===== src/rtl/ring_monitor_pkg.sv =====
// Shared types and helpers for the ring rotation monitor.
package ring_monitor_pkg;

  localparam int unsigned WIDTH_DEFAULT = 5;
  localparam int unsigned ROT_MAX_W     = 32;

  typedef enum logic [1:0] {
    IDLE  = 2'd0,
    RUN   = 2'd1,
    FAULT = 2'd2
  } mon_state_e;

  // One-step rotation of the low w bits of x: bit w-1 wraps into bit 0.
  // Works up to ROT_MAX_W; callers truncate the result to their width.
  function automatic logic [ROT_MAX_W-1:0] rot(input logic [ROT_MAX_W-1:0] x,
                                               input int unsigned         w);
    logic [ROT_MAX_W-1:0] r;
    r = '0;
    for (int unsigned i = 0; i < ROT_MAX_W; i++) begin
      if (i < w) begin
        if (i == 0) r[i] = x[w-1];
        else        r[i] = x[i-1];
      end
    end
    return r;
  endfunction

endpackage


===== src/rtl/ring_rotation_monitor_sat_counter.sv =====
// Saturating up-counter with synchronous clear.
module sat_counter #(
  parameter int unsigned WIDTH = 8
) (
  input  logic             clk_i,
  input  logic             rst_ni,
  input  logic             clr_i,
  input  logic             inc_i,
  output logic [WIDTH-1:0] count_o
);

  logic [WIDTH-1:0] count_q, count_d;

  always_comb begin
    count_d = count_q;
    if (clr_i)                          count_d = '0;
    else if (inc_i && (count_q != '1))  count_d = count_q + WIDTH'(1);
  end

  always_ff @(posedge clk_i or negedge rst_ni) begin
    if (!rst_ni) count_q <= '0;
    else         count_q <= count_d;
  end

  assign count_o = count_q;

endmodule


===== src/rtl/ring_rotation_monitor.sv =====
// Checks a circular shift register against its own preset, step by step.
module ring_rotation_monitor
  import ring_monitor_pkg::*;
#(
  parameter int unsigned WIDTH     = WIDTH_DEFAULT,
  parameter int unsigned REV_WIDTH = 8
) (
  input  logic                       clockpulse,
  input  logic                       clear,
  input  logic                       enablePreset,
  input  logic [WIDTH-1:0]           preset,
  input  logic [WIDTH-1:0]           ringIn,
  output logic                       running,
  output logic                       fault,
  output logic [WIDTH-1:0]           faultPattern,
  output logic [$clog2(WIDTH)-1:0]   stepCount,
  output logic                       revolution,
  output logic [REV_WIDTH-1:0]       revCount,
  output logic                       degenerate
);

  localparam int unsigned SW = $clog2(WIDTH);

  mon_state_e       state_q, state_d;
  logic [WIDTH-1:0] expected_q, expected_d;
  logic [SW-1:0]    step_q, step_d;
  logic             fault_q, fault_d;
  logic [WIDTH-1:0] fpat_q, fpat_d;
  logic             rev_q, rev_d;
  logic             degen_q, degen_d;
  logic             cnt_clr, cnt_inc;
  logic [WIDTH-1:0] rot_next;

  assign rot_next = WIDTH'(rot(ROT_MAX_W'(expected_q), WIDTH));

  // Load takes priority over compare in every state.
  always_comb begin
    state_d    = state_q;
    expected_d = expected_q;
    step_d     = step_q;
    fault_d    = fault_q;
    fpat_d     = fpat_q;
    rev_d      = 1'b0;
    degen_d    = degen_q;
    cnt_clr    = 1'b0;
    cnt_inc    = 1'b0;
    if (enablePreset) begin
      state_d    = RUN;
      expected_d = preset;
      step_d     = '0;
      fault_d    = 1'b0;
      fpat_d     = '0;
      degen_d    = (preset == '0) || (preset == '1);
      cnt_clr    = 1'b1;
    end else if (state_q == RUN) begin
      if (ringIn == expected_q) begin
        expected_d = rot_next;
        if (step_q == SW'(WIDTH - 1)) begin
          step_d  = '0;
          rev_d   = 1'b1;
          cnt_inc = 1'b1;
        end else begin
          step_d = step_q + SW'(1);
        end
      end else begin
        fault_d = 1'b1;
        fpat_d  = ringIn;
        state_d = FAULT;
      end
    end
  end

  always_ff @(posedge clockpulse or negedge clear) begin
    if (!clear) begin
      state_q    <= IDLE;
      expected_q <= '0;
      step_q     <= '0;
      fault_q    <= 1'b0;
      fpat_q     <= '0;
      rev_q      <= 1'b0;
      degen_q    <= 1'b0;
    end else begin
      state_q    <= state_d;
      expected_q <= expected_d;
      step_q     <= step_d;
      fault_q    <= fault_d;
      fpat_q     <= fpat_d;
      rev_q      <= rev_d;
      degen_q    <= degen_d;
    end
  end

  sat_counter #(
    .WIDTH (REV_WIDTH)
  ) u_rev_cnt (
    .clk_i   (clockpulse),
    .rst_ni  (clear),
    .clr_i   (cnt_clr),
    .inc_i   (cnt_inc),
    .count_o (revCount)
  );

  assign running      = (state_q == RUN);
  assign fault        = fault_q;
  assign faultPattern = fpat_q;
  assign stepCount    = step_q;
  assign revolution   = rev_q;
  assign degenerate   = degen_q;

endmodule


===== config.mk =====
export PLATFORM = asap7
export DESIGN_NAME = ring_rotation_monitor
export DESIGN_NICKNAME = d
export VERILOG_FILES = /design/src/rtl/ring_monitor_pkg.sv /design/src/rtl/ring_rotation_monitor_sat_counter.sv /design/src/rtl/ring_rotation_monitor.sv
export SDC_FILE = /design/constraint.sdc
export NUM_CORES = 1
export LEC_CHECK = 0
export BUFFER_PORTS_ARGS = -buffer_cell BUFx4_ASAP7_75t_R
export CAP_MARGIN = 30
export CORE_ASPECT_RATIO = 2
export CORE_UTILIZATION = 30
export CORNER = BC
export DETAILED_ROUTE_END_ITERATION = 6
export REMOVE_ABC_BUFFERS = 1
export SLEW_MARGIN = 20
export SYNTH_ARGS = -nofsm -noshare
export SYNTH_HDL_FRONTEND = slang
export SYNTH_SLANG_ARGS = --single-unit

===== constraint.sdc =====
# times in ps, capacitances in fF
create_clock -name clockpulse -period 450 [get_ports clockpulse]
set_input_delay 45 -clock clockpulse [delete_from_list [all_inputs] [get_ports clockpulse]]
set_output_delay 45 -clock clockpulse [all_outputs]
set_load 5 [all_outputs]

==> summary.txt <==
Global route
  • GRT Overall Usage: 4.94%
  • Vias in the first global route: 1510
  • First-pass GRT wire length: 677 µm
  • Global route overflow: 0
  • Largest net degree at the start of global routing: 27

Die
  • Ports: 33
  • Rows: 43
  • Die Ht: 13.9 µm
  • Starting Density: 31.2%
  • Core area: 68.3 µm²
  • Die width: 7.96 µm
  • DIE AREA: 111 µm²

Final layout
  • # diodes: 0
  • Area of the multi-input gates: 10.3 µm²
  • # fillers: 395
  • Share of layout cells above drive strength 1: 28.0%
  • Nets@finish: 225
  • Area grow syn2layout: 31.7%
  • Storage cell area: 9.48 µm²

Setup path
  • Crit Path Max Fanout: 13
  • Critical Path AT: 262 ps
  • Critical path, cell by cell: OR2x2 -> AND4x1 -> AND4x1 -> AO31x2 -> AND3x2
  • Max stage delay on crit path: 54 ps
  • CP Launch Type: flip-flop
  • Crit. End Element: flip-flop
  • Reg-to-Reg Start: expected_q[4]
  • Most frequent CP cell: AND4x1
  • Worst path slowest cell: DFFASRHQNx1
  • Critical path startpoint: expected_q[4]
  • CP Class: flip-flop to flip-flop
  • Worst Path Required: 478 ps

Power
  • Worst vdd ir: 2300 µV
  • Switch Pwr: 0.0581 mW
  • Internal Power: 0.101 mW
  • Logic pwr share: 31.4%
  • Clock power frac: 27.7%
  • Power per cell area: 5680 nW/µm²
  • Lkg Pwr: 13.6 nW
  • Sw Ratio: 36.4%
  • Sequential Power Share: 40.9%

Routing
  • DRC: 0
  • DRT Wirelength: 409 µm
  • Pre-antenna DRT Iters: 3
  • Avg WL per Cell: 1.38 µm
  • Via-to-Cell Ratio: 5.16
  • Total vias in the final route: 1533
  • DR iter-0 viols: 42
  • Final ANT Viol Nets: 0

STA
  • Fmax: 4280 MHz
  • Setup Skew: 2.51 ps
  • Period utilisation layout: 51.9%
  • Final Setup Violations: 0
  • Slew HR: 60.2%
  • Worst-Margin Slew: 127 ps
  • Final Max Slew Viols: 0
  • Final hold violations: 0
  • RSZ-0062 raised after global routing: false
  • Final TNS setup: 0 ps
  • Fin worst setup slack: 216 ps
  • Minimum clock period: 234 ps

Clocking
  • Clock Tree Buf Depth: 2
  • Hold-fix buffers, CTS: 0
  • CTS tree: built
  • TritonCTS Buffers: 3
  • Clock root buffer: BUFx4
  • Worst-skew pair later-pin latency: 41 ps
  • Clock slew at reported path FFs: 19 ps
  • Total setup buffers inserted after CTS: 0
  • Resized Gates After CTS: 0
  • CTS Sinks: 25
  • H-tree levels: 1

Hold path
  • Tightest Hold Check Type: primary input to async pin

Yosys
  • Yosys cell types: 28
  • Mapped Area: 21.3 µm²
  • #FFs+latches synth: 25
  • Ys Warns: 1
  • Synth area leader: DFFASRHQNx1
  • Share of the synthesized area in the top cell type: 44.5%
  • Mapped Cells: 156
  • Ranking of synthesized cells by area: DFFASRHQNx1 (44%), AO21x1 (8.6%), AND3x1 (6.6%), AOI21x1 (4.9%), INVx1 (4.7%)
  • Seq/Total Area, Yosys: 44.5%
  • Syn Area/Cell: 0.137 µm²

Run
  • Max-cap viol count: 0

Status
  • Status: completed

Placement
  • Dpl ws: 183 ps
  • Port Buffer Count: 32
  • Final Wtd Congestion: 0.490
  • Detailed Place HPWL: 324 µm
[cell families after synthesis]
logic type	share of synthesized area (%)
buffers and inverters	7.11
AO/OA/AOI/OAI	18.0
XOR/XNOR	2.46
other	0.205
flip-flops	44.5
AND/OR/NAND/NOR	27.8
[state kept, by name, summed over array words and instances (netlist names)]
name               count
revolution             1
u_rev_cnt.count_o      8
faultPattern           5
state_q                2
expected_q             5
degenerate             1
stepCount              3
[Yosys cell counts, drive strengths merged]
| master | instances |
|---|---|
| AND2 | 11 |
| AND3 | 17 |
| AND4 | 9 |
| AND5 | 2 |
| AO21 | 21 |
| AO31 | 1 |
| AO32 | 1 |
| AOI21 | 9 |
| AOI211 | 1 |
| BUF | 5 |
| DFFASRHQN | 25 |
| INV | 24 |
| NAND2 | 8 |
| NAND3 | 2 |
| NOR2 | 4 |
| OA21 | 3 |
| OA211 | 1 |
| OR2 | 4 |
| OR3 | 1 |
| OR4 | 2 |
| OR5 | 1 |
| TIEHI | 1 |
| XOR2 | 3 |
[final cells by class]
class | instances | share of cell area (%)
tap | 86 | 8.94
tie | 25 | 3.90
timing repair buffer | 32 | 11.6
sequential | 25 | 33.8
clock buffer | 4 | 1.35
inverter | 24 | 3.79
multi-input combinational | 101 | 36.6
[layer usage]
metal | routed length [µm] | part of all wire (%) | GRT usage, %
M5 | 22 | 5.4 | 2.89
M3 | 235 | 57 | 11.4
M2 | 129 | 32 | 8.36
M4 | 21 | 5.1 | 1.06
M6 | 0 | 0 | 0
M7 | 0 | 0 | 0
[worst max-delay path, delay by kind of cell, from the launching register on]
kind	cells	cell delay [ps]
and+or+nand+nor	4	141
DFF	1	54
AOI/OAI and AO/OA	1	22
[through the flow]
stage          power [mW]  area, µm²  cells  hold WS, ps  util, %
2_1_floorplan       0.100       21.9    175         28.1        -
3_3_place_gp        0.117       27.7    293         40.4     40.5
3_5_place_dp        0.117       27.7    293         40.3     40.5
4_1_cts             0.161       28.1    297         10.2     41.1
5_1_grt             0.165       28.1    297         9.91     41.1
6_report            0.159       28.1    297         9.78     41.1
[cells in the final DEF, fill, tap and decap left out]
cell type / netlist / routed
BUFx4: 0 / 35
DFFASRHQNx1: 25 / 25
TIEHIx1: 1 / 25
INVx1: 23 / 23
AO21x1: 21 / 21
AND3x1: 16 / 16
AND2x2: 11 / 11
AND4x1: 9 / 9
AOI21x1: 9 / 9
NAND2x1: 8 / 8
OR2x2: 4 / 4
NOR2x1: 4 / 4
XOR2x1: 3 / 3
OA21x2: 3 / 3
OR4x1: 2 / 2
NAND3x1: 2 / 2
INVx2: 1 / 1
AND5x2: 1 / 1
AO32x1: 1 / 1
OR3x1: 1 / 1
OA211x2: 1 / 1
AND5x1: 1 / 1
OR5x1: 1 / 1
AOI211x1: 1 / 1
AO31x2: 1 / 1
AND3x2: 1 / 1
BUFx2: 3 / 1
[power by group through the flow]
stage / clock network, mW / registers, mW / logic (mW)
after floorplan: 0 / 0.0665 / 0.0339
after CTS: 0.0450 / 0.0653 / 0.0505
after global routing: 0.0472 / 0.0655 / 0.0526
after detailed placement: 0 / 0.0670 / 0.0504
after global placement: 0 / 0.0670 / 0.0504
final: 0.0441 / 0.0652 / 0.0500
[path summary, 6_finish.rpt]
check	endpoint	cells past startpoint	slack, ps
min in group clockpulse	stepCount[0]	2	20
max in group asynchronous	u_rev_cnt.count_o[0]	1	427
max reg2reg	u_rev_cnt.count_o[1]	5	216
min reg2reg	degenerate	1	40
max	u_rev_cnt.count_o[1]	5	216
min	degenerate	1	10
(Power assumes the default switching activity.)
